[src/rtl/dac_sample_pacer.sv]
// dac_sample_pacer: buffers core samples in a small FIFO and releases one per
// programmable period to the DAC input register. It also drives a hysteretic
// level indicator and a sticky underrun flag.
module dac_sample_pacer #(
    parameter int unsigned DATA_W     = 10,
    parameter int unsigned FIFO_DEPTH = 4,
    parameter int unsigned DIV_W      = 16
) (
    input  logic                             wb_clk_i,
    input  logic                             wb_rst_i,
    input  logic                             enable,
    input  logic [DIV_W-1:0]                 period,
    input  logic [DATA_W-1:0]                thr_hi,
    input  logic [DATA_W-1:0]                thr_lo,
    input  logic                             s_valid,
    input  logic [DATA_W-1:0]                s_data,
    output logic                             s_ready,
    output logic [DATA_W-1:0]                dac_out,
    output logic                             dac_strobe,
    output logic                             level_out,
    output logic                             underrun,
    output logic [$clog2(FIFO_DEPTH+1)-1:0]  fifo_level
);

    localparam int unsigned PTR_W = $clog2(FIFO_DEPTH);
    localparam int unsigned LVL_W = $clog2(FIFO_DEPTH + 1);
    localparam logic [LVL_W-1:0] FULL_LVL = LVL_W'(FIFO_DEPTH);

    typedef enum logic [1:0] {StIdle, StPrime, StRun} state_e;

    state_e              state_q, state_d;
    logic [DIV_W-1:0]    cnt_q, cnt_d;
    logic [DATA_W-1:0]   mem_q [FIFO_DEPTH];
    logic [PTR_W-1:0]    wr_ptr_q, rd_ptr_q;
    logic [LVL_W-1:0]    count_q;
    logic [DATA_W-1:0]   dac_q;
    logic                strobe_q;
    logic                level_q;
    logic                underrun_q;

    logic                full, empty, push, tick, act, pop, flush;
    logic [DIV_W-1:0]    reload;

    assign full    = (count_q == FULL_LVL);
    assign empty   = (count_q == '0);
    assign s_ready = !full && (state_q != StIdle);
    assign push    = s_valid && s_ready;
    assign tick    = (state_q == StRun) && (cnt_q == '0);
    // A tick only acts while enable is held; dropping enable discards it.
    assign act     = tick && enable;
    assign pop     = act && !empty;
    assign flush   = (state_q == StIdle) || !enable;
    // A zero period behaves as one cycle per update.
    assign reload  = (period == '0) ? '0 : period - DIV_W'(1);

    // Next-state logic for the run FSM and the period counter.
    always_comb begin
        state_d = state_q;
        cnt_d   = cnt_q;
        unique case (state_q)
            StIdle:  if (enable) state_d = StPrime;
            StPrime: begin
                if (!enable)   state_d = StIdle;
                else if (full) state_d = StRun;
            end
            StRun:   if (!enable) state_d = StIdle;
            default: state_d = StIdle;
        endcase
        // Counter only runs while staying in RUN; entering RUN starts at 0 so the
        // first RUN cycle ticks.
        if ((state_q == StRun) && (state_d == StRun)) begin
            if (tick) cnt_d = reload;
            else      cnt_d = cnt_q - DIV_W'(1);
        end else begin
            cnt_d = '0;
        end
    end

    // FSM state and period counter registers.
    always_ff @(posedge wb_clk_i or posedge wb_rst_i) begin
        if (wb_rst_i) begin
            state_q <= StIdle;
            cnt_q   <= '0;
        end else begin
            state_q <= state_d;
            cnt_q   <= cnt_d;
        end
    end

    // Sample FIFO: storage, pointers and occupancy; flushed whenever idle or disabled.
    always_ff @(posedge wb_clk_i or posedge wb_rst_i) begin
        if (wb_rst_i) begin
            for (int i = 0; i < int'(FIFO_DEPTH); i++) mem_q[i] <= '0;
            wr_ptr_q <= '0;
            rd_ptr_q <= '0;
            count_q  <= '0;
        end else if (flush) begin
            wr_ptr_q <= '0;
            rd_ptr_q <= '0;
            count_q  <= '0;
        end else begin
            if (push) begin
                mem_q[wr_ptr_q] <= s_data;
                wr_ptr_q        <= wr_ptr_q + PTR_W'(1);
            end
            if (pop) rd_ptr_q <= rd_ptr_q + PTR_W'(1);
            case ({push, pop})
                2'b10:   count_q <= count_q + LVL_W'(1);
                2'b01:   count_q <= count_q - LVL_W'(1);
                default: count_q <= count_q;
            endcase
        end
    end

    // DAC code register and one-cycle strobe, loaded from the FIFO head on a pop.
    always_ff @(posedge wb_clk_i or posedge wb_rst_i) begin
        if (wb_rst_i) begin
            dac_q    <= '0;
            strobe_q <= 1'b0;
        end else begin
            strobe_q <= pop;
            if (pop) dac_q <= mem_q[rd_ptr_q];
        end
    end

    // Sticky underrun: set by a live tick on an empty FIFO, cleared on IDLE->PRIME.
    always_ff @(posedge wb_clk_i or posedge wb_rst_i) begin
        if (wb_rst_i) begin
            underrun_q <= 1'b0;
        end else if (act && empty) begin
            underrun_q <= 1'b1;
        end else if ((state_q == StIdle) && enable) begin
            underrun_q <= 1'b0;
        end
    end

    // Hysteretic level indicator, re-evaluated on the new code while the strobe is high.
    always_ff @(posedge wb_clk_i or posedge wb_rst_i) begin
        if (wb_rst_i) begin
            level_q <= 1'b0;
        end else if (strobe_q) begin
            if (dac_q >= thr_hi)      level_q <= 1'b1;
            else if (dac_q <= thr_lo) level_q <= 1'b0;
        end
    end

    assign dac_out    = dac_q;
    assign dac_strobe = strobe_q;
    assign level_out  = level_q;
    assign underrun   = underrun_q;
    assign fifo_level = count_q;

endmodule

[config.mk]
export PLATFORM = ihp-sg13g2
export DESIGN_NAME = dac_sample_pacer
export DESIGN_NICKNAME = d
export VERILOG_FILES = /design/src/rtl/dac_sample_pacer.sv
export SDC_FILE = /design/constraint.sdc
export NUM_CORES = 1
export LEC_CHECK = 0
export ABC_AREA = 1
export BUFFER_PORTS_ARGS = -buffer_cell sg13g2_buf_2
export CORE_AREA = 22 22 146 137
export DETAILED_ROUTE_END_ITERATION = 6
export DIE_AREA = 0 0 168 159
export GPL_TIMING_DRIVEN = 0
export PLACE_DENSITY = 0.8
export SLEW_MARGIN = 20
export SYNTH_ARGS = -nofsm -noshare
export SYNTH_HDL_FRONTEND = slang
export SYNTH_SLANG_ARGS = --single-unit
[constraint.sdc]
create_clock -name wb_clk_i -period 2.5 [get_ports wb_clk_i]
set_input_delay 0 -clock wb_clk_i [delete_from_list [all_inputs] [get_ports wb_clk_i]]
set_output_delay 0 -clock wb_clk_i [all_outputs]
set_load 0.03 [all_outputs]
==> results.toml, run 1 <==
[status]
status = "finished, violations left"
violations = "max-fanout violations"

[global_routing]
grt_overflow = 0
antenna_found_initial = 0
grt_use_total = 0.0860
grt_pass1_wl_um = 26600
grt_max_degree = 17
grt_pass1_vias = 4206

[die]
io_pins = 67
die_y_um = 159
core_mm2 = 0.0140
die_area_mm2 = 0.0267
rows = 30
tap_cells = 0
initial_core_util = 0.547
die_w_um = 168

[worst_setup_path]
critPathMostFrequentCell = "nand4_1"
crit_required_ns = 2.71
critPathLaunchType = "flop"
crit_cells = 14
path_buf_inv = 3
path_class = "flop to flop"
rrSetupSlack_ns = 0.21
worst-path-max-fanout = 8
critPathTopFamily = "simple AND/OR/NAND/NOR gates"
r2r_cells = 14
path_cells = "nor2_2, nand4_1, nor3_2, nand4_1, buf_2, nor3_2, nand4_1, nor2_2, nand2_2, a21oi_2, buf_8, buf_1, o21ai_1, a21oi_2"
crit_path_end_kind = "flop"
crit_path_max_incr_delay_ns = 0.26
slowest_stage = "nand4_1"
cp.arrival_ns = 2.50

[logic_synthesis]
synthCells = 533
synth_fp_nets = 583
synth-seq-cells = 78
syn_area_mm2 = 0.00769
synth_cell_types = 27
avgSynthCellArea_um2 = 14.4
yosys_warnings = 1
ys_seq_area_frac = 0.497

[power_and_ir_drop]
irDropWorstVdd_v = 0.0122
p_leak_uw = 0.347
power_density_mw_per_mm2 = 291

[clock_tree]
cts_sinks = 78
clkLatencyLatePin_ns = 0.34
cts_tree = "done"
cts_buffers = 17
cts.clk_slew.worst_paths_ns = 0.03
cts-root-buf = "buf_4"
htree_levels = 4
clk_path_buf_depth = 2

[place]
place_area_mm2 = 0.00853
hpwl_um = 12500
gp_congestion = 0.544
portBuffers = 66
numPlacedInstances = 633

[timing]
skew_ns = 0.00729
tns_ns = 0
clock.fmax_ghz = 0.436
min_period_over_period = 0.917
period_minus_slack_ns = 2.29
holdWs_ns = 0.0574
tightest_slew_ns = 0.275
drv_fanout = 1
hold_violations = 0
report.final.slew_viol_count = 0
slew_headroom = 0.890
setup_violations = 0

[finish]
antenna_cells = 0
stdcell_area_mm2 = 0.00952
final_util = 0.678
final_nets = 739
area_delta_synth_final_pct = 23.9
finalNonFillerCells = 689
drive_gt1_frac = 0.171

[route]
drc_errors = 0
route.metal3.wl_um = 6990
wire_per_inst_um = 24.2
wl_metal4_um = 894
dr.first_iter.drc_count = 288
first_pass_iters = 4
num_vias = 4194
vias_per_cell = 6.09
routed_wl_um = 16700
wl_metal2_um = 8750
final_antenna_net_count = 0

[worst_hold_path]
hold_path.class = "primary input to flop"
min_path_cells = 4

[run]
drv_cap = 0
==> routing by layer <==
metal / vias to the layer above / global-route usage / share of wire
Metal2: 1930 / 0.225 / 0.53
Metal4: 3 / 0 / 0.054
Metal1: 2126 / - / -
Metal3: 135 / 0.130 / 0.42
Metal5: - / 0 / 0.0014
==> cells in the final DEF (no fill, tap or decap), drive strengths merged <==
cell type / instances
a21o: 6
a21oi: 60
a22oi: 18
and2: 4
buf: 142
dfrbpq: 78
dlygate4sd3: 34
inv: 72
nand2: 106
nand2b: 6
nand3: 11
nand3b: 2
nand4: 4
nor2: 45
nor2b: 7
nor3: 11
nor4: 1
o21ai: 72
xnor2: 5
xor2: 5
==> where the power goes <==
group	switching [µW]	internal, µW	total [µW]
combinational	97.8	94.6	192
sequential	24.7	1760	1780
clock	317	484	801
==> metrics by stage <==
step | total power [µW] | worst slack [ns]
finish | 2770 | 0.207
floorplan | 1890 | 0.634
CTS | 2780 | 0.0320
global route | 2860 | -0.0351
global placement | 1950 | 0.342
detailed placement | 1960 | 0.0488
==> worst reg2reg max path: cells and delay by family (launching register included) <==
kind	cells	stage delay, ns
buffers and inverters	3	0.41
DFF	1	0.20
AOI/OAI and AO/OA	3	0.34
and+or+nand+nor	8	1.20
==> registers in the layout (all words and copies together), names as in the netlist <==
name / count
rd_ptr_q: 2
cnt_q: 16
mem_q: 40
level_out: 1
fifo_level: 3
dac_strobe: 1
wr_ptr_q: 2
state_q: 2
dac_out: 10
underrun: 1
==> final timing paths <==
path                               end       from
max                           cnt_q[9]   cnt_q[0]
min                        wr_ptr_q[0]    s_valid
max reg2reg                   cnt_q[9]   cnt_q[0]
min reg2reg                  mem_q[31]  mem_q[31]
max in group asynchronous    cnt_q[14]   wb_rst_i
min in group asynchronous    mem_q[37]   wb_rst_i
==> cells by family after synthesis <==
family	share of synthesized area
compound gates	0.198
simple gates	0.208
xor+xnor	0.0189
flops	0.497
buf+inv	0.0781
==> synthesized netlist by cell type <==
cell        n  share of area
nor2_1     39          0.037
and2_1      4         0.0047
dfrbpq_1   78           0.50
a21oi_2    10          0.019
nand3_1    11          0.013
inv_1      69          0.049
o21ai_1    72          0.085
buf_2       2         0.0024
nor4_1      1         0.0014
buf_1      15          0.014
xnor2_1     5         0.0094
nand3b_1    2         0.0033
inv_2       1        0.00094
nor3_2      4         0.0085
buf_4       3         0.0057
nor2_2      6         0.0085
nand4_1     4         0.0057
a22oi_1    18          0.025
nand2_1   102          0.096
xor2_1      5         0.0094
nand2b_1    6         0.0071
nand2_2     4         0.0057
a21o_1      6         0.0099
a21oi_1    50          0.059
nor3_1      7         0.0083
nor2b_1     7         0.0083
buf_8       2         0.0061
==> final cells by class <==
type | count | area (µm²)
Clock buffer | 17 | 392
Multi-Input combinational cell | 363 | 3270
Clock inverter | 2 | 10.9
Sequential cell | 78 | 3820
Timing Repair Buffer | 137 | 1420
Fill cell | 689 | 4520
Buffer | 22 | 218
Inverter | 70 | 383
==> repair_timing <==
action                     in CTS  in global routing
setup buffers                   0                  3
hold buffers                   34                  0
resized for setup               0                  2
hold endpoints to repair       63                  0
setup endpoints to repair       0                 18
Note: power is estimated with default switching activity, not from simulation.
==> inputs of run 2 (changes only) <==
Settings changed: ABC_AREA 1 to not set, CORE_AREA 22 22 146 137 to 22 22 145 136, DIE_AREA 0 0 168 159 to 0 0 167 158, PLACE_DENSITY 0.8 to 0.81.
==> run 2 against run 1 <==
Effect of this change:
- the flow still finishes with violations (max-fanout violations)
- global-route usage down 0.51 points
- critical path depth decreased by 5
- critical path type unchanged
- clock skew shrank 0.0034 ns
- critical endpoint is now cnt_q[6]
- sequential cell count unchanged
- first-iteration DRC count shrank 25%
- clock power about the same
- sequential share of layout area up 0.60 points
- combinational power is 14% higher
- synthesized area is 0.78% lower
- highest routed layer is now Metal4
==> results.toml, run 2 <==
[status]
status = "finished, violations left"
violations = "max-fanout violations"

[clock_tree]
clkLatencyLatePin_ns = 0.33
cts_tree = "done"
cts_buffers = 17
cts_sinks = 78
cts.clk_slew.worst_paths_ns = 0.03
htree_levels = 4
clk_path_buf_depth = 2
cts-root-buf = "buf_4"
cts_resized = 0

[worst_setup_path]
critPathLaunchType = "flop"
crit_path_end_kind = "flop"
crit_required_ns = 2.70
crit_path_max_incr_delay_ns = 0.31
slowest_stage = "nor4_2"
crit_cells = 9
path_class = "flop to flop"
path_cells = "nor4_2, nand3_1, buf_4, or3_1, or3_2, or3_2, buf_8, buf_1, o21ai_1"
cp.arrival_ns = 2.17
r2r_cells = 9
worst-path-max-fanout = 8
critPathTopFamily = "simple AND/OR/NAND/NOR gates"
path_buf_inv = 3
critPathMostFrequentCell = "or3_2"

[die]
die_w_um = 167
die_y_um = 158
core_mm2 = 0.0135
rows = 29
tap_cells = 0
die_area_mm2 = 0.0264
initial_core_util = 0.566
io_pins = 67

[global_routing]
grt_use_total = 0.0809
grt_max_degree = 17
grt_pass1_wl_um = 24100
grt_overflow = 0
antenna_found_initial = 0
grt_pass1_vias = 3603

[finish]
antenna_cells = 0
top_register = "mem_q"
area_delta_synth_final_pct = 23.0
layout_common_cells = "78 x dfrbpq_1, 69 x buf_2, 46 x mux2_1, 39 x o21ai_1"
largest_reg_flops = 40
nFillCells = 575
multi_input_area_mm2 = 0.00351
ff_latch_area_mm2 = 0.00382
final_common_cell = "dfrbpq_1"
drive_gt1_frac = 0.175
final_nets = 594

[route]
wire_per_inst_um = 28.3
num_vias = 3521
final_antenna_net_count = 0
first_pass_iters = 4
route.metal3.wl_um = 6170
drc_errors = 0
wl_metal2_um = 8650
highest_layer = "Metal4"
vias_per_cell = 6.47
dr.first_iter.drc_count = 216
wl_metal4_um = 581
routed_wl_um = 15400

[place]
gp_congestion = 0.532
portBuffers = 65
hpwl_um = 11300
pre_cts_slack_ns = 0.617

[timing]
tightest_slew_ns = 0.430
min_period_over_period = 0.787
grt_setup_unrepaired = "false"
finalWorstSetupSlack_ns = 0.532
report.final.slew_viol_count = 0
slew_headroom = 0.828
tns_ns = 0
setup_violations = 0
period_minus_slack_ns = 1.97
drv_fanout = 1
skew_ns = 0.00392
clock.fmax_ghz = 0.508
hold_violations = 0

[logic_synthesis]
yosys-top-cells-area = "dfrbpq_1 50%, mux2_1 11%, mux4_1 5.0%"
avgSynthCellArea_um2 = 19.1
syn_area_mm2 = 0.00763
yosysMostFrequentCell = "dfrbpq_1"
yosys-top-cells-count = "78 x dfrbpq_1, 46 x mux2_1, 39 x o21ai_1"
yosys_warnings = 1
synth_top_area_frac = 0.501
ys_seq_area_frac = 0.501
synthCells = 400
yosysTopAreaCell = "dfrbpq_1"
synthFlopType = "dfrbpq_1"
synth_cell_types = 32
synth_fp_nets = 450
synth-seq-cells = 78

[power_and_ir_drop]
irDropWorstVdd_v = 0.00339
p_leak_uw = 0.331
power_density_mw_per_mm2 = 299

[worst_hold_path]
hold_path.class = "primary input to flop"
min_path_cells = 5

[run]
drv_cap = 0
-- run 2: cell count changes after synthesis, moves of 13 or more --
cell,change
o21ai_1,-33
nand2_1,-82
inv_1,-52
xnor2_1,+13
a22oi_1,-15
nor2_1,-15
mux2_1,+46
a21oi_1,-33
-- run 2: logic make-up after synthesis --
group                     Yosys count  share of synthesized area
and+or+nand+nor                   135                      0.164
DFF                                78                      0.501
xor gates and xnor gates           30                     0.0571
muxes                              56                      0.159
AOI/OAI and AO/OA                  64                     0.0799
buffers and inverters              37                     0.0383
-- run 2: per-layer routing --
layer	track usage	vias up
Metal5	0	-
Metal4	0.00142	0
Metal3	0.115	113
Metal2	0.223	1622
Metal1	-	1786
-- run 2: tightest hold or removal path: cells and delay by family --
kind,cells,cell delay (ns)
and+or+nand+nor,1,0.04
AOI/OAI and AO/OA,3,0.22
buffers and inverters,1,0.07
-- run 2: cell type report --
type | count | share of cell area
buffer | 20 | 0.0213
inverter | 17 | 0.00986
multi-input combinational | 285 | 0.374
sequential | 78 | 0.407
clock inverter | 2 | 0.00116
timing repair buffer | 125 | 0.144
clock buffer | 17 | 0.0418
-- run 2: worst paths after layout --
kind	start	to	slack [ns]
min in group asynchronous	wb_rst_i	mem_q[9]	0.07
max	cnt_q[0]	cnt_q[6]	0.53
min	period[7]	cnt_q[7]	0.02
max reg2reg	cnt_q[0]	cnt_q[6]	0.53
max in group asynchronous	wb_rst_i	mem_q[19]	1.84
min reg2reg	underrun	underrun	0.28
-- run 2: power breakdown --
| part | internal [µW] | switching (µW) |
|---|---|---|
| Clock | 484 | 318 |
| Combinational | 133 | 85.9 |
| Sequential | 1760 | 24.6 |
| Total | 2380 | 428 |
-- run 2: what timing repair did --
action,4_1_cts,5_1_grt
hold buffers,36,0
hold endpoints to repair,57,0
setup buffers,0,0
-- run 2: per-stage QoR --
stage,utilization,hold WS [ns],power (µW),cells,instance area (µm²)
final,0.696,0.0217,2810,544,9380
after global routing,0.696,0.0494,2880,544,9380
after CTS,0.696,0.000983,2810,544,9380
after detailed placement,0.623,0.195,1980,489,8390
after global placement,0.610,0.200,1970,465,8220
after floorplan,-,0.0811,1910,400,7630
==> inputs of run 3 (changes only) <==
Clock period 2.5 ns to 1.9 ns, I/O delays scaled along.
==> run 3 against run 2 <==
Effect of this change:
- the run still ends with max-fanout violations unresolved
- final cell count stayed put
- global-route usage stayed put
- combinational power is 32% higher
- non-clock buffer count stayed put
- sequential power is 32% higher
- die area stayed put
- clock power is 32% higher
- design area is 0.19% higher
==> results.toml, run 3 (synthesis gave the netlist of run 2 again) <==
[global_routing]
antenna_found_initial = 0
grt_pass1_wl_um = 24100
grt_pass1_vias = 3603
grt_overflow = 0
grt_use_total = 0.0809
grt_max_degree = 17

[route]
num_vias = 3521
final_antenna_net_count = 0
wire_per_inst_um = 28.3
routed_wl_um = 15400
first_pass_iters = 4
drc_errors = 0
dr.first_iter.drc_count = 232
vias_per_cell = 6.47

[finish]
ff_latch_area_mm2 = 0.00382
final_nets = 594
drive_gt1_frac = 0.180
area_delta_synth_final_pct = 23.2
multi_input_area_mm2 = 0.00353
final_common_cell = "dfrbpq_1"
antenna_cells = 0
nFillCells = 574
largest_reg_flops = 40
layout_common_cells = "78 x dfrbpq_1, 69 x buf_2, 46 x mux2_1, 39 x o21ai_1"
top_register = "mem_q"

[status]
status = "finished, violations left"
violations = "max-fanout violations"

[power_and_ir_drop]
power.switching_uw = 566
p_comb_frac = 0.078
seqPwrFrac = 0.635
p_leak_uw = 0.330
p_sw_frac = 0.153
internal-power_uw = 3130
irDropWorstVdd_v = 0.00439
power_density_mw_per_mm2 = 393
p_clk_frac = 0.286

[timing]
drv_fanout = 1
clock.fmax_ghz = 0.561
period_minus_slack_ns = 1.78
tightest_slew_ns = 0.426
skew_ns = 0.00421
hold_violations = 0
slew_headroom = 0.830
min_period_over_period = 0.939
grt_setup_unrepaired = "false"
finalWorstSetupSlack_ns = 0.116
setup_violations = 0
holdWs_ns = 0.0216
report.final.slew_viol_count = 0

[place]
hpwl_um = 11300
pre_cts_slack_ns = 0.0170
gp_congestion = 0.532
portBuffers = 65

[worst_hold_path]
hold_path.class = "primary input to flop"

[worst_setup_path]
rrSetupSlack_ns = 0.12
path_class = "flop to flop"
critPathLaunchType = "flop"
worst-path-max-fanout = 8
crit_required_ns = 2.10
cp.arrival_ns = 1.98
crit_path_end_kind = "flop"

[die]
die_area_mm2 = 0.0264
die_y_um = 158
tap_cells = 0
initial_core_util = 0.566
die_w_um = 167
io_pins = 67
core_mm2 = 0.0135
rows = 29

[clock_tree]
cts_sinks = 78
clkLatencyLatePin_ns = 0.34
htree_levels = 4
cts.clk_slew.worst_paths_ns = 0.03
clk_path_buf_depth = 2
cts_buffers = 17
cts_tree = "done"
cts-root-buf = "buf_4"

[run]
drv_cap = 0
run 3: changes by cell type in the layout (fill, tap and decap cells not counted):
cell and change:
nor2b_1 -1, nor2b_2 +1, nor3_2 +2, nor3_1 -2
run 3: worst paths after layout:
check | from | to | cells after the start
max | cnt_q[6] | cnt_q[6] | 9
max reg2reg | cnt_q[6] | cnt_q[6] | 9
min reg2reg | underrun | underrun | 2
min in group asynchronous | wb_rst_i | mem_q[9] | 3
min | period[7] | cnt_q[7] | 5
max in group asynchronous | wb_rst_i | mem_q[19] | 5
run 3: per-stage QoR:
step	utilization	power, µW	area (µm²)	cells	setup TNS, ns
2_1_floorplan	-	2510	7630	400	0
3_3_place_gp	0.610	2590	8220	465	-12.86
3_5_place_dp	0.623	2610	8390	489	0
4_1_cts	0.696	3700	9380	544	0
5_1_grt	0.698	3790	9400	544	0
6_report	0.698	3690	9400	544	0
run 3: layer usage:
layer	GRT usage	wire, µm
Metal3	0.115	6180
Metal2	0.223	8660
Metal5	0	0
Metal4	0.00142	576
run 3: cell type report:
| class | instances | area share |
|---|---|---|
| multi-input combinational | 285 | 0.376 |
| sequential | 78 | 0.407 |
| buffer | 19 | 0.0205 |
| inverter | 17 | 0.00985 |
| timing repair buffer | 126 | 0.145 |
| clock buffer | 17 | 0.0417 |
| clock inverter | 2 | 0.00116 |
run 3: what timing repair did:
item,in CTS,in global routing
hold buffers,36,0
endpoints found under the setup margin,1,17
hold endpoints to repair,57,0
pin swaps,1,1
gates resized for setup,0,3
setup buffers,0,1
run 3: power by group through the flow:
| stage | sequential (µW) | combinational [µW] | clock [µW] |
|---|---|---|---|
| floorplan | 2370 | 147 | 0 |
| detailed placement | 2370 | 237 | 0 |
| global route | 2350 | 311 | 1120 |
| CTS | 2350 | 285 | 1070 |
| finish | 2350 | 289 | 1060 |
| global placement | 2370 | 219 | 0 |
run 3: worst max-delay path: stages (launching register included):
cell      delay (ns)
dfrbpq_1        0.22
nor3_2          0.15
nand3_1         0.14
buf_4           0.12
or3_1           0.18
or3_2           0.22
or3_2           0.22
buf_8           0.09
buf_1           0.16
o21ai_1         0.14
